[config.mk]
export PLATFORM = ihp-sg13g2
export DESIGN_NAME = sim_exit_monitor
export DESIGN_NICKNAME = d
export VERILOG_FILES = /design/src/rtl/sim_exit_pkg.sv /design/src/rtl/sim_exit_satcnt.sv /design/src/rtl/sim_exit_monitor.sv
export SDC_FILE = /design/constraint.sdc
export NUM_CORES = 1
export LEC_CHECK = 0
export BUFFER_PORTS_ARGS = -buffer_cell sg13g2_buf_2
export CELL_PAD_IN_SITES_DETAIL_PLACEMENT = 1
export CELL_PAD_IN_SITES_GLOBAL_PLACEMENT = 2
export CORE_ASPECT_RATIO = 0.6
export CORE_MARGIN = 20
export CORE_UTILIZATION = 35
export CTS_CLUSTER_SIZE = 6
export DETAILED_ROUTE_END_ITERATION = 7
export GPL_ROUTABILITY_DRIVEN = 0
export PLACE_DENSITY_LB_ADDON = 0.1
export SYNTH_ARGS = -nofsm -noshare
export SYNTH_HDL_FRONTEND = slang
export SYNTH_SLANG_ARGS = --single-unit
[constraint.sdc]
create_clock -name clk -period 2.8 [get_ports clk]
set_clock_uncertainty 0.15 [all_clocks]
set_input_delay 0.28 -clock clk [delete_from_list [all_inputs] [get_ports clk]]
set_output_delay 0.28 -clock clk [all_outputs]
set_load 0.1 [all_outputs]
[src/rtl/sim_exit_pkg.sv]
// rtl/sim_exit_pkg.sv - shared types and constants for the end-of-test monitor
package sim_exit_pkg;

    typedef enum logic [1:0] {
        RUN    = 2'd0,
        SETTLE = 2'd1,
        DONE   = 2'd2
    } exit_state_e;

    localparam logic [31:0] DEFAULT_TOHOST_PC   = 32'h8000_0086;
    localparam logic [31:0] DEFAULT_TOHOST_ADDR = 32'h8000_1000;
    localparam logic [31:0] PASS_X3             = 32'd1;

    function automatic logic is_pass_code(input logic [31:0] v);
        return v == PASS_X3;
    endfunction

endpackage

[src/rtl/sim_exit_satcnt.sv]
// rtl/sim_exit_satcnt.sv - saturating up-counter with clear and freeze
module sim_exit_satcnt #(
    parameter int W = 32
) (
    input  logic         clk,
    input  logic         rst,
    input  logic         inc,
    input  logic         clr,
    input  logic         freeze,
    output logic [W-1:0] count
);

    always_ff @(posedge clk or posedge rst) begin
        if (rst) begin
            count <= '0;
        end else if (clr) begin
            count <= '0;
        end else if (inc && !freeze && (count != {W{1'b1}})) begin
            count <= count + W'(1);
        end
    end

endmodule

[src/rtl/sim_exit_monitor.sv]
// rtl/sim_exit_monitor.sv - end-of-test monitor: tohost PC hits, settle, x3 verdict, timeout
// Optional tohost store termination when SIM_EXIT_TOHOST_STORE_EN is defined.
module sim_exit_monitor
    import sim_exit_pkg::*;
#(
    parameter logic [31:0] TOHOST_PC   = DEFAULT_TOHOST_PC,
    parameter int          HIT_TARGET  = 8,
    parameter int          SETTLE_CYC  = 4,
    parameter logic [31:0] TIMEOUT_CYC = 32'd50000,
    parameter int          CNT_W       = 32
`ifdef SIM_EXIT_TOHOST_STORE_EN
    ,
    parameter logic [31:0] TOHOST_ADDR = DEFAULT_TOHOST_ADDR
`endif
) (
    input  logic             clk,
    input  logic             cpurst,
    input  logic             inst_valid,
    input  logic [31:0]      inst_pc,
    input  logic [31:0]      x3_val,
`ifdef SIM_EXIT_TOHOST_STORE_EN
    input  logic             st_valid,
    input  logic [31:0]      st_addr,
    input  logic [31:0]      st_data,
`endif
    output logic [CNT_W-1:0] cycle_count,
    output logic [CNT_W-1:0] instret_count,
    output logic [7:0]       hit_count,
    output logic             done,
    output logic             pass,
    output logic             timeout,
    output logic [31:0]      result_x3
);

    localparam logic [CNT_W-1:0] TIMEOUT_LAST = CNT_W'(TIMEOUT_CYC - 32'd1);
    localparam logic [3:0]       SETTLE_INIT  = 4'(SETTLE_CYC);
    localparam logic [8:0]       HIT_FINAL    = 9'(HIT_TARGET);

    exit_state_e state, state_next;
    logic [3:0]  settle_cnt, settle_next;
    logic        hit, final_hit, timeout_hit;
    logic        store_hit;
    logic [31:0] store_data;
    logic        enter_done;
    logic        v_pass, v_timeout;
    logic [31:0] v_x3;

    assign hit         = inst_valid && (inst_pc == TOHOST_PC);
    assign final_hit   = hit && (({1'b0, hit_count} + 9'd1) == HIT_FINAL);
    assign timeout_hit = (cycle_count == TIMEOUT_LAST);

`ifdef SIM_EXIT_TOHOST_STORE_EN
    assign store_hit  = st_valid && (st_addr == TOHOST_ADDR) && (st_data != 32'd0);
    assign store_data = st_data;
`else
    assign store_hit  = 1'b0;
    assign store_data = 32'd0;
`endif

    // Priority in RUN: tohost store, then final PC hit, then timeout.
    always_comb begin
        state_next  = state;
        settle_next = settle_cnt;
        enter_done  = 1'b0;
        v_pass      = 1'b0;
        v_timeout   = 1'b0;
        v_x3        = x3_val;
        case (state)
            RUN: begin
                if (store_hit) begin
                    state_next = DONE;
                    enter_done = 1'b1;
                    v_pass     = is_pass_code(store_data);
                    v_x3       = store_data >> 1;
                end else if (final_hit) begin
                    if (SETTLE_CYC == 0) begin
                        state_next = DONE;
                        enter_done = 1'b1;
                        v_pass     = is_pass_code(x3_val);
                    end else begin
                        state_next  = SETTLE;
                        settle_next = SETTLE_INIT;
                    end
                end else if (timeout_hit) begin
                    state_next = DONE;
                    enter_done = 1'b1;
                    v_timeout  = 1'b1;
                end
            end
            SETTLE: begin
                if (settle_cnt == 4'd0) begin
                    state_next = DONE;
                    enter_done = 1'b1;
                    v_pass     = is_pass_code(x3_val);
                end else begin
                    settle_next = settle_cnt - 4'd1;
                end
            end
            DONE: begin
                state_next = DONE;
            end
            default: begin
                state_next = RUN;
            end
        endcase
    end

    always_ff @(posedge clk or posedge cpurst) begin
        if (cpurst) begin
            state      <= RUN;
            settle_cnt <= 4'd0;
            done       <= 1'b0;
            pass       <= 1'b0;
            timeout    <= 1'b0;
            result_x3  <= 32'd0;
        end else begin
            state      <= state_next;
            settle_cnt <= settle_next;
            if (enter_done) begin
                done      <= 1'b1;
                pass      <= v_pass;
                timeout   <= v_timeout;
                result_x3 <= v_x3;
            end
        end
    end

    // The cycle counter stops on the DONE entry edge so a timeout reads TIMEOUT_CYC-1;
    // retire and hit counters still take the instruction seen on that edge.
    sim_exit_satcnt #(.W(CNT_W)) u_cycle_cnt (
        .clk    (clk),
        .rst    (cpurst),
        .inc    (1'b1),
        .clr    (1'b0),
        .freeze (state_next == DONE),
        .count  (cycle_count)
    );

    sim_exit_satcnt #(.W(CNT_W)) u_instret_cnt (
        .clk    (clk),
        .rst    (cpurst),
        .inc    (inst_valid),
        .clr    (1'b0),
        .freeze (state == DONE),
        .count  (instret_count)
    );

    sim_exit_satcnt #(.W(8)) u_hit_cnt (
        .clk    (clk),
        .rst    (cpurst),
        .inc    (hit),
        .clr    (1'b0),
        .freeze (state == DONE),
        .count  (hit_count)
    );

endmodule

Word-level counts from Yosys, hierarchy flattened
Index checks and enable logic that the tools add are counted.

Equal/unequal tests: 12. Magnitude comparators: 0. Shift operators: 0. Divide/modulo/power cells: 0. Add/sub/neg operators: 5. Mux-type cells: 14. Reductions and logical operators: 13. Multipliers: 0. Bitwise logic cells: 0.

Operator list (count): $add 32x1->32 const B (2); $ne 32x32->1 const B (2); $eq 32x1->1 const B (1); $eq 32x16->1 const B (1); $eq 32x32->1 const B (1); $add 8x1->9 const B (1); $eq 9x4->1 const B (1); $add 8x1->8 const B (1); $mux 4 (2); $ne 8x8->1 const B (1); $pmux 4 s2 (1); $logic_and 1x1->1 (7); $mux 1 (6); $mux 2 (3); $pmux 2 s3 (1); $eq 2x2->1 const B (2); $logic_not 4->1 (1); $ne 2x2->1 const B (2); $sub 4x1->4 const B (1); $reduce_and 3->1 (1); $eq 2x1->1 const B (1); $logic_not 1->1 (2); $logic_not 2->1 (1); $pmux 1 s2 (1); $reduce_bool 2->1 (1).

Memory bits (writable): 0. Output and inout bits: 107. Word-level logic and storage cells: 53. Latch bits: 0. Input bits: 67. ROM bits: 0. Memories kept: 0. Register bits after elaboration: 113.

Longest topological paths before layout
Gate-level depths: netlist of run 1.

Depth in word-level cells: 8. Mapped depth: 10. Mapped depth without buffers: 7.

By module
Synthesis of run 1 repeated with hierarchy kept, for this count alone.

Cells, all modules: 592. Area total of the unflattened synthesis: 10479.9 um^2.

Modules (own cells, without submodules): sim_exit_satcnt (u_cycle_cnt ...) (sequential area each 1567.6 um^2, cells an instance 192, instances 2, area an instance 3117.1 um^2); sim_exit_monitor (sequential area each 2008.5 um^2, cells an instance 160, instances 1, area an instance 3480.0 um^2); sim_exit_satcnt (u_hit_cnt) (sequential area each 391.9 um^2, cells an instance 48, instances 1, area an instance 765.7 um^2).

Worst setup path before layout of run 1
Ideal clock, no wire load.

Path kind: register to register. From: register u_cycle_cnt.count[7]. To: register u_cycle_cnt.count[29]. Arrival time: 1697 ps. Setup slack: 815 ps. Buffers on the path: 2. Stages on the path, launching flop included: 10. Period minus slack after synthesis: 1985 ps. Setup time: 138 ps. Required time: 2512 ps. Cells stage by stage: dfrbpq_1 -> buf_2 -> and4_1 -> and4_1 -> buf_2 -> nand4_1 -> or2_1 -> nor2_2 -> nand4_1 -> xnor2_1.

Word-level cells in the longest chain between the ends: 7. Elaborated cells between the ends (all ways): 9. Classes of those cells: add/sub (1); eq/ne (3); mux (3); reduce/logical (2).

Ends and longest elaborated chain: start, declared (line sim_exit_satcnt.sv:10) `output logic [W-1:0] count`; start signal, assigned (line sim_exit_satcnt.sv:19) `count <= count + W'(1);`; $eq 32x16->1 (line sim_exit_monitor.sv:50) `assign timeout_hit = (cycle_count == TIMEOUT_LAST);`; $mux 2 (line sim_exit_monitor.sv:84) `end else if (timeout_hit) begin`; $mux 2 (line sim_exit_monitor.sv:75) `end else if (final_hit) begin`; $pmux 2 s3 (line sim_exit_monitor.sv:68) `case (state)`; $eq 2x2->1 (line sim_exit_monitor.sv:135) `.freeze (state_next == DONE),`; $logic_not 1->1 (line sim_exit_satcnt.sv:18) `end else if (inc && !freeze && (count != {W{1'b1}})) begin`; $logic_and 1x1->1 (line sim_exit_satcnt.sv:18).

Parallel ways exist; a longest one is shown, timed or not. A chain may end at the register's enable or synchronous reset.

Worst setup path after layout of run 1
From: register u_hit_cnt.count[4]. To: register result_x3[12].

Word-level cells in the longest chain between the ends: 5.

Ends and longest elaborated chain: start, declared (line sim_exit_satcnt.sv:10); start signal, assigned (line sim_exit_satcnt.sv:19); $add 8x1->9 (line sim_exit_monitor.sv:49) `assign final_hit = hit && (({1'b0, hit_count} + 9'd1) == HIT_FINAL);`; $eq 9x4->1 (line sim_exit_monitor.sv:49); $logic_and 1x1->1 (line sim_exit_monitor.sv:49); $mux 1 (line sim_exit_monitor.sv:75); $pmux 1 s2 (line sim_exit_monitor.sv:68); end signal, assigned (line sim_exit_monitor.sv:123) `result_x3 <= v_x3;`; end, declared (line sim_exit_monitor.sv:32) `output logic [31:0] result_x3`.

No other way between the ends.

==> Implementation_results.wiki, run 1 <==
{| class="wikitable"
! Metric !! Value
|-
| Result of the run || finished, violations left
|-
| Violated checks || fanout limit
|-
| Worst hold path type || input port to flop
|-
| CTS Buf Count || 49
|-
| First drt pass iteration count || 4
|-
| Diodes inserted || 0
|-
| Setup TNS || 0 ns
|-
| Slowest stage delay, CP || 0.27 ns
|-
| Standard-cell rows || 33
|-
| Clock tree from TritonCTS || done
|-
| Deepest clock path buffer count || 3
|-
| Endpoint class of the critical path || flop
|-
| Minimum clock period || 2.161 ns
|-
| CTS Root Cell || buf_8
|-
| Seq pwr share || 0.451
|-
| GR Layer Usage Metal4 || 0.0006184
|-
| Setup repair after global routing missed its margin || false
|-
| Synthesized netlist cell count || 471
|-
| Critical path data arrival time || 2.25 ns
|-
| Startpoint-to-endpoint class of the critical path || flop to flop
|-
| Setup violators final || 0
|-
| Tap Cells || 0
|-
| Total of flip-flops plus latches after synthesis || 113
|-
| Total of buffers placed on input and output ports || 173
|-
| Die Area || 42580 um^2
|-
| Startpoint of the worst setup timing path || u_hit_cnt.count[4]$_DFFE_PP0P_
|-
| Cell types occupying the most area after synthesis || dfrbpq_1 (58%), xnor2_1 (7.3%), mux2_1 (6.8%)
|-
| Detailed Place HPWL || 17760 um
|-
| Starting DRT DRC Count || 99
|-
| Required time of the critical path || 2.89 ns
|-
| Total Routed Length || 23480 um
|-
| Post-DR vias/cell || 5.860
|-
| CP startpoint kind || flop
|-
| Most heavily used metal layer in global routing || Metal2
|-
| Routed Antenna Nets || 0
|-
| Power dissipated by switching net loads || 0.9516 mW
|-
| Sequential area share after synthesis || 0.5788
|-
| Fraction of layout instances using a drive strength above 1 || 0.3111
|-
| Net count of the mapped netlist || 538
|-
| Placeable core region || 26580 um^2
|-
| Relative max-transition margin || 0.8657
|-
| Number of nets in the final layout || 803
|-
| Area growth from synthesis to layout || 38.21%
|-
| Width of the chip || 253.4 um
|-
| Total I/O pin count || 174
|-
| Metal3 routing resource usage after global routing || 0.1193
|-
| Number of unique standard cell types used by synthesis || 37
|-
| Hold Vio Cnt, Final || 0
|-
| Worst hold slack || 0.1047 ns
|-
| End point of the critical path || result_x3[12]$_DFFE_PP0P_
|-
| Critical Path, Cell by Cell || nor4_1 > nand4_1 > nor2_1 > nand4_1 > and4_1 > or2_1 > buf_1 > buf_1 > mux2_1
|-
| Clock transition at the registers of the reported paths || 0.02 ns
|-
| Post-synthesis cell area || 9564 um^2
|-
| H-tree depth reported by CTS || 5
|-
| Total number of clock tree sinks || 113
|-
| Total global routing overflow || 0
|-
| Antenna violations before repair || 0
|-
| Total via count after detailed routing || 4389
|-
| Final standard cell area without fillers || 13220 um^2
|-
| Pin count of the biggest net entering global routing || 17
|-
| Max capacitance violation total || 0
|-
| Yosys warnings || 1
|-
| Library cell contributing the largest single delay on the critical path || nand4_1
|-
| Final Max Slew Viols || 0
|-
| Routed len/inst || 31.35 um
|-
| Combinational fraction of design power || 0.072
|-
| Max Clock Freq || 462.8 MHz
|-
| Destination of the worst register-to-register timing path || result_x3[12]$_DFFE_PP0P_
|-
| Switching Share || 0.1912
|-
| Worst Reg-to-Reg Cells || 9
|-
| Total internal power || 4.025 mW
|-
| Worst setup slack for register-to-register paths || 0.64 ns
|-
| Vias in the first global route || 4884
|-
| Die height || 168.0 um
|-
| Leakage || 875.8 nW
|-
| Start of the worst register-to-register path || u_hit_cnt.count[4]$_DFFE_PP0P_
|-
| Average cell area after synthesis || 20.31 um^2
|-
| Largest fanout on the critical path || 8
|-
| Top_reg_cell synth || dfrbpq_1
|-
| Initial cell density of the core || 0.3597
|-
| Residual DRC || 0
|-
| # Post-CTS Setup Buffers || 0
|-
| Power density over the cells || 376.6 nW/um^2
|-
| Metal2 Usage GRT || 0.1809
|-
| Most area-hungry cell type in the Yosys netlist || dfrbpq_1
|-
| VDD IR-drop max || 7.462 mV
|-
| Clock power share || 0.477
|-
| Share of Yosys cell area claimed by the top area cell type || 0.5788
|-
| Clk Latency, worst-skew pair || 0.36 ns
|-
| Slew at the pin closest to its max-slew limit || 0.3367 ns
|-
| Area post-placement || 11110 um^2
|-
| Number of max-fanout violations in the final report || 1
|-
| Fill cell count || 1704
|-
| Final period util || 0.7717
|-
| Overall routing resource usage || 0.07345
|-
| First-pass GRT wire length || 36010 um
|}
## Yosys cell counts, types with 2 or more instances
library cell,number
dfrbpq_1,113
xnor2_1,48
mux2_1,36
nand2_1,30
inv_1,28
nand3_1,27
nor2_1,25
nand4_1,24
nor4_1,24
xor2_1,12
and4_1,10
nor3_1,10
o21ai_1,8
a21oi_1,7
and2_1,7
nor2b_1,7
buf_1,6
buf_2,6
or2_1,6
or4_1,5
buf_8,4
nand2b_1,4
or3_1,4
a21o_1,2
and3_1,2
buf_4,2
nand3b_1,2
nor2_2,2
nor2b_2,2
## layout make-up
class | instances | area, um^2 | share of cell area
Clock buffer | 49 | 1504 | 0.1138
Inverter | 28 | 152.4 | 0.01153
Multi-Input combinational cell | 312 | 3654 | 0.2765
Timing Repair Buffer | 232 | 2290 | 0.1732
Sequential cell | 113 | 5536 | 0.4188
Clock inverter | 15 | 81.65 | 0.006177
## placed cells by master (no fill, tap or decap), types with 25 or more instances in the layout
cell           count
buf_1             26
dlygate4sd3_1     32
inv_1             43
xnor2_1           48
buf_2            174
mux2_1            36
nor2_1            25
buf_8             33
nand2_1           30
dfrbpq_1         113
nand3_1           27
## logic make-up (layout without fill, tap and decap cells)
family	after synthesis	after routing	synth area share
AOI/OAI and AO/OA	20	20	0.02105
xor gates and xnor gates	60	60	0.09106
buffers and inverters	46	324	0.03908
DFF	113	113	0.5788
muxes	37	37	0.07039
and+or+nand+nor	195	195	0.1996
## power groups by stage
stage,sequential [mW],clock (mW),combinational (mW)
floorplan,2.45,0,0.0465
CTS,2.25,2.40,0.359
detailed placement,2.26,0,0.332
finish,2.25,2.37,0.357
global route,2.25,2.50,0.373
global placement,2.26,0,0.331
## worst max-delay path: cells and delay by family, from the launching register on
kind	cells	cell delay, ns
simple gates	6	1.11
buf+inv	2	0.39
flops	1	0.22
mux	1	0.18
## metrics by stage
| step | util | cells | setup slack [ns] | power (mW) |
|---|---|---|---|---|
| 2_1_floorplan | - | 471 | 0.2235 | 2.497 |
| 3_3_place_gp | 0.4179 | 653 | 0.5510 | 2.590 |
| 3_5_place_dp | 0.4179 | 653 | 0.4927 | 2.594 |
| 4_1_cts | 0.4972 | 749 | 0.6268 | 5.009 |
| 5_1_grt | 0.4972 | 749 | 0.4783 | 5.122 |
| 6_report | 0.4972 | 749 | 0.6393 | 4.977 |
## repair_timing
| item | 4_1_cts | 5_1_grt |
|---|---|---|
| gates resized for setup | 0 | 0 |
| hold buffers | 32 | 0 |
| endpoints found under the setup margin | 0 | 0 |
| hold endpoints to repair | 32 | 0 |
## registers in the layout, summed over array words and instances (netlist names)
register,flops
settle_cnt,4
u_instret_cnt.count,32
state,2
timeout,1
u_hit_cnt.count,8
u_cycle_cnt.count,32
result_x3,32
pass,1
done,1
## how the worst min path moves through the flow
| stage | from | endpoint | cells after the start | slack (ns) |
|---|---|---|---|---|
| after global routing | inst_valid | u_instret_cnt.count[21]$_DFFE_PP0P_ | 3 | 0.08 |
| after floorplan | settle_cnt[3]$_DFFE_PP0P_ | settle_cnt[3]$_DFFE_PP0P_ | 2 | 0.1 |
| final | inst_valid | u_instret_cnt.count[21]$_DFFE_PP0P_ | 3 | 0.10 |
| after global placement | settle_cnt[3]$_DFFE_PP0P_ | settle_cnt[3]$_DFFE_PP0P_ | 2 | 0.12 |
| after CTS | inst_valid | u_instret_cnt.count[21]$_DFFE_PP0P_ | 3 | 0.09 |
| after detailed placement | settle_cnt[3]$_DFFE_PP0P_ | settle_cnt[3]$_DFFE_PP0P_ | 2 | 0.12 |
## metal layers
| metal | vias to the layer above | wire [um] | part of all wire |
|---|---|---|---|
| Metal1 | 2282 | - | - |
| Metal2 | 2081 | 12800 | 0.55 |
| Metal3 | 26 | 10510 | 0.45 |
| Metal4 | 0 | 171 | 0.0073 |
| Metal5 | - | 0 | 0 |
(Power assumes the default switching activity.)
==> run 2, diff against run 1 <==
- CORE_UTILIZATION: 35 -> 32
- clock period: 2.8 -> 1.9 ns (I/O delays scaled with it)
==> run 2 against run 1 <==
Effect of this change:
- the run still ends with fanout limit unresolved
- register-to-register slack got worse by 0.49 ns
- final area rose by 2.3%
- via count fell by 0.75%
- combinational power rose by 50%
- clock power rose by 48%
- fmax rose by 24%
- final cell count rose by 3.2%
- first-iteration DRC count rose by 5.1%
- die area rose by 7.5%
- routed wire length rose by 1.3%
- flip-flop and latch count did not move
- sequential power rose by 48%
- critical endpoint is now u_cycle_cnt.count[13]$_DFFE_PP0P_
==> Implementation_results.wiki, run 2 (synthesized netlist as in run 1, its figures left out) <==
{| class="wikitable"
! Metric !! Value
|-
| Detailed Place HPWL || 18550 um (was 17760 um)
|-
| Endpoint class of the critical path || flop (unchanged)
|-
| Final Max Slew Viols || 0 (unchanged)
|-
| Standard-cell rows || 34 (was 33)
|-
| Commonest non-fill, non-tap cells in the layout || buf_2 (177), dfrbpq_1 (104), xnor2_1 (48) (was buf_2 (174), dfrbpq_1 (113), xnor2_1 (48))
|-
| Placeable core region || 28620 um^2 (was 26580 um^2)
|-
| Residual DRC || 0 (unchanged)
|-
| Initial cell density of the core || 0.3341 (was 0.3597)
|-
| Clock transition at the registers of the reported paths || 0.02 ns (about the same)
|-
| Die Area || 45770 um^2 (was 42580 um^2)
|-
| Leading cell type in the layout, fill and taps excluded || buf_2 (unchanged)
|-
| H-tree depth reported by CTS || 5 (unchanged)
|-
| Leakage || 985.7 nW (was 875.8 nW)
|-
| Required time of the critical path || 1.97 ns (was 2.89 ns)
|-
| Setup TNS || 0 ns (unchanged)
|-
| Width of the chip || 263.2 um (was 253.4 um)
|-
| Number of nets in the final layout || 827 (was 803)
|-
| Deepest clock path buffer count || 3 (unchanged)
|-
| Tap Cells || 0 (unchanged)
|-
| Critical path data arrival time || 1.82 ns (was 2.25 ns)
|-
| VDD IR-drop max || 3.934 mV (was 7.462 mV)
|-
| Final period util || 0.9203 (was 0.7717)
|-
| Result of the run || finished, violations left (unchanged)
|-
| Clock tree from TritonCTS || done (unchanged)
|-
| Routed Antenna Nets || 0 (unchanged)
|-
| CP startpoint kind || flop (unchanged)
|-
| Area used by multi-input combinational logic || 3654 um^2 (unchanged)
|-
| Total via count after detailed routing || 4356 (was 4389)
|-
| Worst setup slack for register-to-register paths || 0.15 ns (was 0.64 ns)
|-
| First drt pass iteration count || 4 (unchanged)
|-
| Violated checks || fanout limit (unchanged)
|-
| Total global routing overflow || 0 (unchanged)
|-
| Worst hold path type || input port to flop (unchanged)
|-
| Minimum clock period || 1.748 ns (was 2.161 ns)
|-
| Post-cts gate resize count || 0 (unchanged)
|-
| Slew at the pin closest to its max-slew limit || 0.2917 ns (was 0.3367 ns)
|-
| CTS Root Cell || buf_8 (unchanged)
|-
| Registers with the most flip-flops || result_x3 (32), u_cycle_cnt.count (32), u_instret_cnt.count (32) (unchanged)
|-
| Clk Latency, worst-skew pair || 0.36 ns (about the same)
|-
| Antenna violations before repair || 0 (unchanged)
|-
| Total Routed Length || 23780 um (was 23480 um)
|-
| Area growth from synthesis to layout || 41.36% (was 38.21%)
|-
| Fraction of layout instances using a drive strength above 1 || 0.3247 (was 0.3111)
|-
| Overall routing resource usage || 0.06929 (was 0.07345)
|-
| Final standard cell area without fillers || 13520 um^2 (was 13220 um^2)
|-
| Hold Vio Cnt, Final || 0 (unchanged)
|-
| Relative max-transition margin || 0.8837 (was 0.8657)
|-
| Vias in the first global route || 4951 (was 4884)
|-
| Area post-placement || 11350 um^2 (was 11110 um^2)
|-
| Number of max-fanout violations in the final report || 1 (unchanged)
|-
| Startpoint-to-endpoint class of the critical path || flop to flop (unchanged)
|-
| Total I/O pin count || 174 (unchanged)
|-
| Max Clock Freq || 571.9 MHz (was 462.8 MHz)
|-
| CTS Buf Count || 49 (unchanged)
|-
| Sequential standard cell area || 5552 um^2 (was 5536 um^2)
|-
| Final Power || 7.362 mW (was 4.977 mW)
|-
| Total of buffers placed on input and output ports || 173 (unchanged)
|-
| Max capacitance violation total || 0 (unchanged)
|-
| Routed len/inst || 30.77 um (was 31.35 um)
|-
| Setup violators final || 0 (unchanged)
|-
| Total number of clock tree sinks || 113 (unchanged)
|-
| Pin count of the biggest net entering global routing || 17 (unchanged)
|-
| Diodes inserted || 0 (unchanged)
|-
| Starting DRT DRC Count || 104 (was 99)
|-
| Power density over the cells || 544.6 nW/um^2 (was 376.6 nW/um^2)
|-
| First-pass GRT wire length || 36240 um (was 36010 um)
|-
| Die height || 173.9 um (was 168.0 um)
|-
| Fill cell count || 1869 (was 1704)
|-
| Largest fanout on the critical path || 8 (unchanged)
|-
| Post-DR vias/cell || 5.635 (was 5.860)
|}
[run 2: final cells by class]
| type | count | share of cell area |
|---|---|---|
| clock buffer | 49 | 0.1113 |
| multi-input combinational | 312 | 0.2703 |
| sequential | 113 | 0.4107 |
| inverter | 28 | 0.01141 |
| clock inverter | 15 | 0.006039 |
| timing repair buffer | 256 | 0.1903 |
[run 2: per-layer routing]
layer | share of wire | wire length (um) | global-route usage | vias to the layer above
Metal1 | - | - | - | 2335
Metal2 | 0.54 | 12840 | 0.1656 | 2000
Metal3 | 0.46 | 10900 | 0.1165 | 19
Metal4 | 0.0016 | 38 | 0 | 2
Metal5 | 0.00038 | 9 | 0 | -
[run 2: report_power, final]
part	switching, mW	internal, mW
combinational	0.376	0.158
clock	0.995	2.51
sequential	0.0453	3.27
[run 2: final timing paths]
kind / start / to / cells past startpoint
worst max-delay path: u_cycle_cnt.count[7]$_DFFE_PP0P_ / u_cycle_cnt.count[13]$_DFFE_PP0P_ / 7
worst min-delay path: inst_pc[7] / u_hit_cnt.count[6]$_DFFE_PP0P_ / 6
worst max register to register: u_cycle_cnt.count[7]$_DFFE_PP0P_ / u_cycle_cnt.count[13]$_DFFE_PP0P_ / 7
worst min register to register: settle_cnt[3]$_DFFE_PP0P_ / settle_cnt[3]$_DFFE_PP0P_ / 2
max in group asynchronous: cpurst / result_x3[25]$_DFFE_PP0P_ / 6
min in group asynchronous: cpurst / u_hit_cnt.count[3]$_DFFE_PP0P_ / 3
[run 2: per-stage QoR]
stage | cells | hold slack, ns | setup slack [ns] | util
final | 773 | 0.1013 | 0.1515 | 0.4723
after global routing | 773 | 0.1157 | -0.0006599 | 0.4723
after CTS | 769 | 0.08723 | 0.003388 | 0.4712
after detailed placement | 671 | 0.1138 | -0.04093 | 0.3964
after global placement | 671 | 0.1071 | 0.004194 | 0.3964
after floorplan | 471 | 0.09533 | 0.01972 | -
[run 2: what timing repair did]
action,in CTS,in global routing
endpoints found under the hold margin,36,0
setup buffers,0,4
hold buffers,34,0
endpoints found under the setup margin,0,35
[run 2: worst max-delay path, stage by stage, from the launching register on]
cell      delay (ns)
dfrbpq_2        0.23
and4_1          0.19
and4_1          0.30
and4_1          0.21
a21oi_2         0.14
buf_1           0.19
nand4_1         0.09
xnor2_1         0.10
==> run 3, diff against run 2 <==
- RECOVER_POWER: unset -> 25
==> run 3 against run 2 <==
Effect of this change:
- the flow still finishes with violations (fanout limit)
- combinational power about the same
- critical path type unchanged
- final cell count unchanged
- worst hold slack is essentially flat
- via count about the same
==> Implementation_results.wiki, run 3 (synthesized netlist as in run 1, its figures left out) <==
{| class="wikitable"
! Metric !! Value
|-
| Required time of the critical path || 1.97 ns (about the same)
|-
| Violated checks || fanout limit (unchanged)
|-
| Critical path data arrival time || 1.82 ns (about the same)
|-
| Die height || 173.9 um (unchanged)
|-
| Post-cts gate resize count || 0 (unchanged)
|-
| Overall routing resource usage || 0.06929 (unchanged)
|-
| Detailed Place HPWL || 18550 um (unchanged)
|-
| Setup violators final || 0 (unchanged)
|-
| Largest fanout on the critical path || 8 (unchanged)
|-
| Result of the run || finished, violations left (unchanged)
|-
| Final Power || 7.362 mW (about the same)
|-
| Number of nets in the final layout || 827 (unchanged)
|-
| Fill cell count || 1869 (unchanged)
|-
| Diodes inserted || 0 (unchanged)
|-
| Placed cell count || 671 (unchanged)
|-
| Leakage || 986.0 nW (was 985.7 nW)
|-
| VDD IR-drop max || 3.934 mV (unchanged)
|-
| Max Clock Freq || 571.9 MHz (unchanged)
|-
| Endpoint class of the critical path || flop (unchanged)
|-
| Total number of clock tree sinks || 113 (unchanged)
|-
| CTS Buf Count || 49 (unchanged)
|-
| Die Area || 45770 um^2 (unchanged)
|-
| Deepest clock path buffer count || 3 (unchanged)
|-
| Post-route Metal2 wirelength || 12830 um (was 12840 um)
|-
| Hold Vio Cnt, Final || 0 (unchanged)
|-
| Initial cell density of the core || 0.3341 (unchanged)
|-
| Area post-placement || 11350 um^2 (unchanged)
|-
| Max capacitance violation total || 0 (unchanged)
|-
| Area growth from synthesis to layout || 41.32% (was 41.36%)
|-
| Relative max-transition margin || 0.8837 (unchanged)
|-
| Count of placed standard cells in the final layout, fillers left out || 773 (unchanged)
|-
| First drt pass iteration count || 4 (unchanged)
|-
| Amount of wire on Metal3 after detailed routing || 10900 um (about the same)
|-
| Total global routing overflow || 0 (unchanged)
|-
| Wire length on Metal4 || 38 um (unchanged)
|-
| Commonest non-fill, non-tap cells in the layout || buf_2 (176), dfrbpq_1 (104), xnor2_1 (48) (was buf_2 (177), dfrbpq_1 (104), xnor2_1 (48))
|-
| Worst hold path type || input port to flop (unchanged)
|-
| Leading cell type in the layout, fill and taps excluded || buf_2 (unchanged)
|-
| Clk Latency, worst-skew pair || 0.36 ns (about the same)
|-
| Post-DR vias/cell || 5.636 (was 5.635)
|-
| Total of buffers placed on input and output ports || 173 (unchanged)
|-
| Routed Antenna Nets || 0 (unchanged)
|-
| Routed len/inst || 30.77 um (unchanged)
|-
| Total I/O pin count || 174 (unchanged)
|-
| Minimum clock period || 1.748 ns (unchanged)
|-
| CTS Root Cell || buf_8 (unchanged)
|-
| Total via count after detailed routing || 4357 (was 4356)
|-
| Worst Reg-to-Reg Cells || 7 (unchanged)
|-
| CP startpoint kind || flop (unchanged)
|-
| Total Routed Length || 23780 um (unchanged)
|-
| Pre-CTS WS || -0.04093 ns (unchanged)
|-
| Power density over the cells || 544.7 nW/um^2 (was 544.6 nW/um^2)
|-
| Final period util || 0.9203 (unchanged)
|-
| Pin count of the biggest net entering global routing || 17 (unchanged)
|-
| Startpoint-to-endpoint class of the critical path || flop to flop (unchanged)
|-
| Placeable core region || 28620 um^2 (unchanged)
|-
| Vias in the first global route || 4951 (unchanged)
|-
| First-pass GRT wire length || 36240 um (unchanged)
|-
| Number of max-fanout violations in the final report || 1 (unchanged)
|-
| H-tree depth reported by CTS || 5 (unchanged)
|-
| Final Max Slew Viols || 0 (unchanged)
|-
| Final standard cell area without fillers || 13520 um^2 (about the same)
|-
| Worst hold path cell count || 6 (unchanged)
|-
| Final worst-path setup slack || 0.1515 ns (unchanged)
|-
| Tap Cells || 0 (unchanged)
|-
| Standard-cell rows || 34 (unchanged)
|-
| Slew at the pin closest to its max-slew limit || 0.2917 ns (unchanged)
|-
| Fraction of layout instances using a drive strength above 1 || 0.3221 (was 0.3247)
|-
| Registers with the most flip-flops || result_x3 (32), u_cycle_cnt.count (32), u_instret_cnt.count (32) (unchanged)
|-
| Clock tree from TritonCTS || done (unchanged)
|-
| Setup TNS || 0 ns (unchanged)
|-
| Width of the chip || 263.2 um (unchanged)
|-
| Clock transition at the registers of the reported paths || 0.02 ns (about the same)
|-
| Antenna violations before repair || 0 (unchanged)
|-
| Residual DRC || 0 (unchanged)
|-
| Starting DRT DRC Count || 104 (unchanged)
|}
-- run 3: cell count changes in the layout (fill, tap and decap cells not counted) --
cell,before,now
buf_1,40,41
buf_2,177,176
inv_1,42,43
inv_2,1,0
-- run 3: worst paths after layout --
kind / slack (ns) / endpoint / startpoint
setup / recovery: 0.15 / u_cycle_cnt.count[13]$_DFFE_PP0P_ / u_cycle_cnt.count[7]$_DFFE_PP0P_
hold / removal: 0.10 / u_hit_cnt.count[6]$_DFFE_PP0P_ / inst_pc[7]
setup reg to reg: 0.15 / u_cycle_cnt.count[13]$_DFFE_PP0P_ / u_cycle_cnt.count[7]$_DFFE_PP0P_
hold reg to reg: 0.12 / settle_cnt[3]$_DFFE_PP0P_ / settle_cnt[3]$_DFFE_PP0P_
max in group asynchronous: 0.58 / result_x3[25]$_DFFE_PP0P_ / cpurst
min in group asynchronous: 0.43 / u_hit_cnt.count[3]$_DFFE_PP0P_ / cpurst
-- run 3: report_power, final --
part	internal, mW	switching (mW)	total [mW]
Sequential	3.27	0.0453	3.32
Clock	2.51	0.995	3.51
Combinational	0.158	0.376	0.533
-- run 3: stage by stage --
stage | hold WS (ns) | utilization
final | 0.1012 | 0.4722
after global routing | 0.1157 | 0.4722
after CTS | 0.08723 | 0.4712
after detailed placement | 0.1138 | 0.3964
after global placement | 0.1071 | 0.3964
after floorplan | 0.09533 | -
-- run 3: layout make-up --
class | count | area [um^2] | area share
Clock inverter | 15 | 81.65 | 0.006041
Timing Repair Buffer | 256 | 2571 | 0.1902
Sequential cell | 113 | 5552 | 0.4108
Multi-Input combinational cell | 312 | 3654 | 0.2704
Inverter | 28 | 152.4 | 0.01128
Clock buffer | 49 | 1504 | 0.1113
-- run 3: what timing repair did --
item	CTS	global route
endpoints found under the setup margin	0	35
hold endpoints to repair	36	0
setup buffers	0	4
hold buffers	34	0
-- run 3: routing by layer --
layer,part of all wire,vias up,global-route usage
Metal1,-,2335,-
Metal2,0.54,2001,0.1656
Metal5,0.00038,-,0
Metal3,0.46,19,0.1165
Metal4,0.0016,2,0
-- run 3: critical path, stage by stage (launching register included) --
cell and delay [ns]:
dfrbpq_2 0.23, and4_1 0.19, and4_1 0.30, and4_1 0.21, a21oi_2 0.14, buf_1 0.19
nand4_1 0.09, xnor2_1 0.10
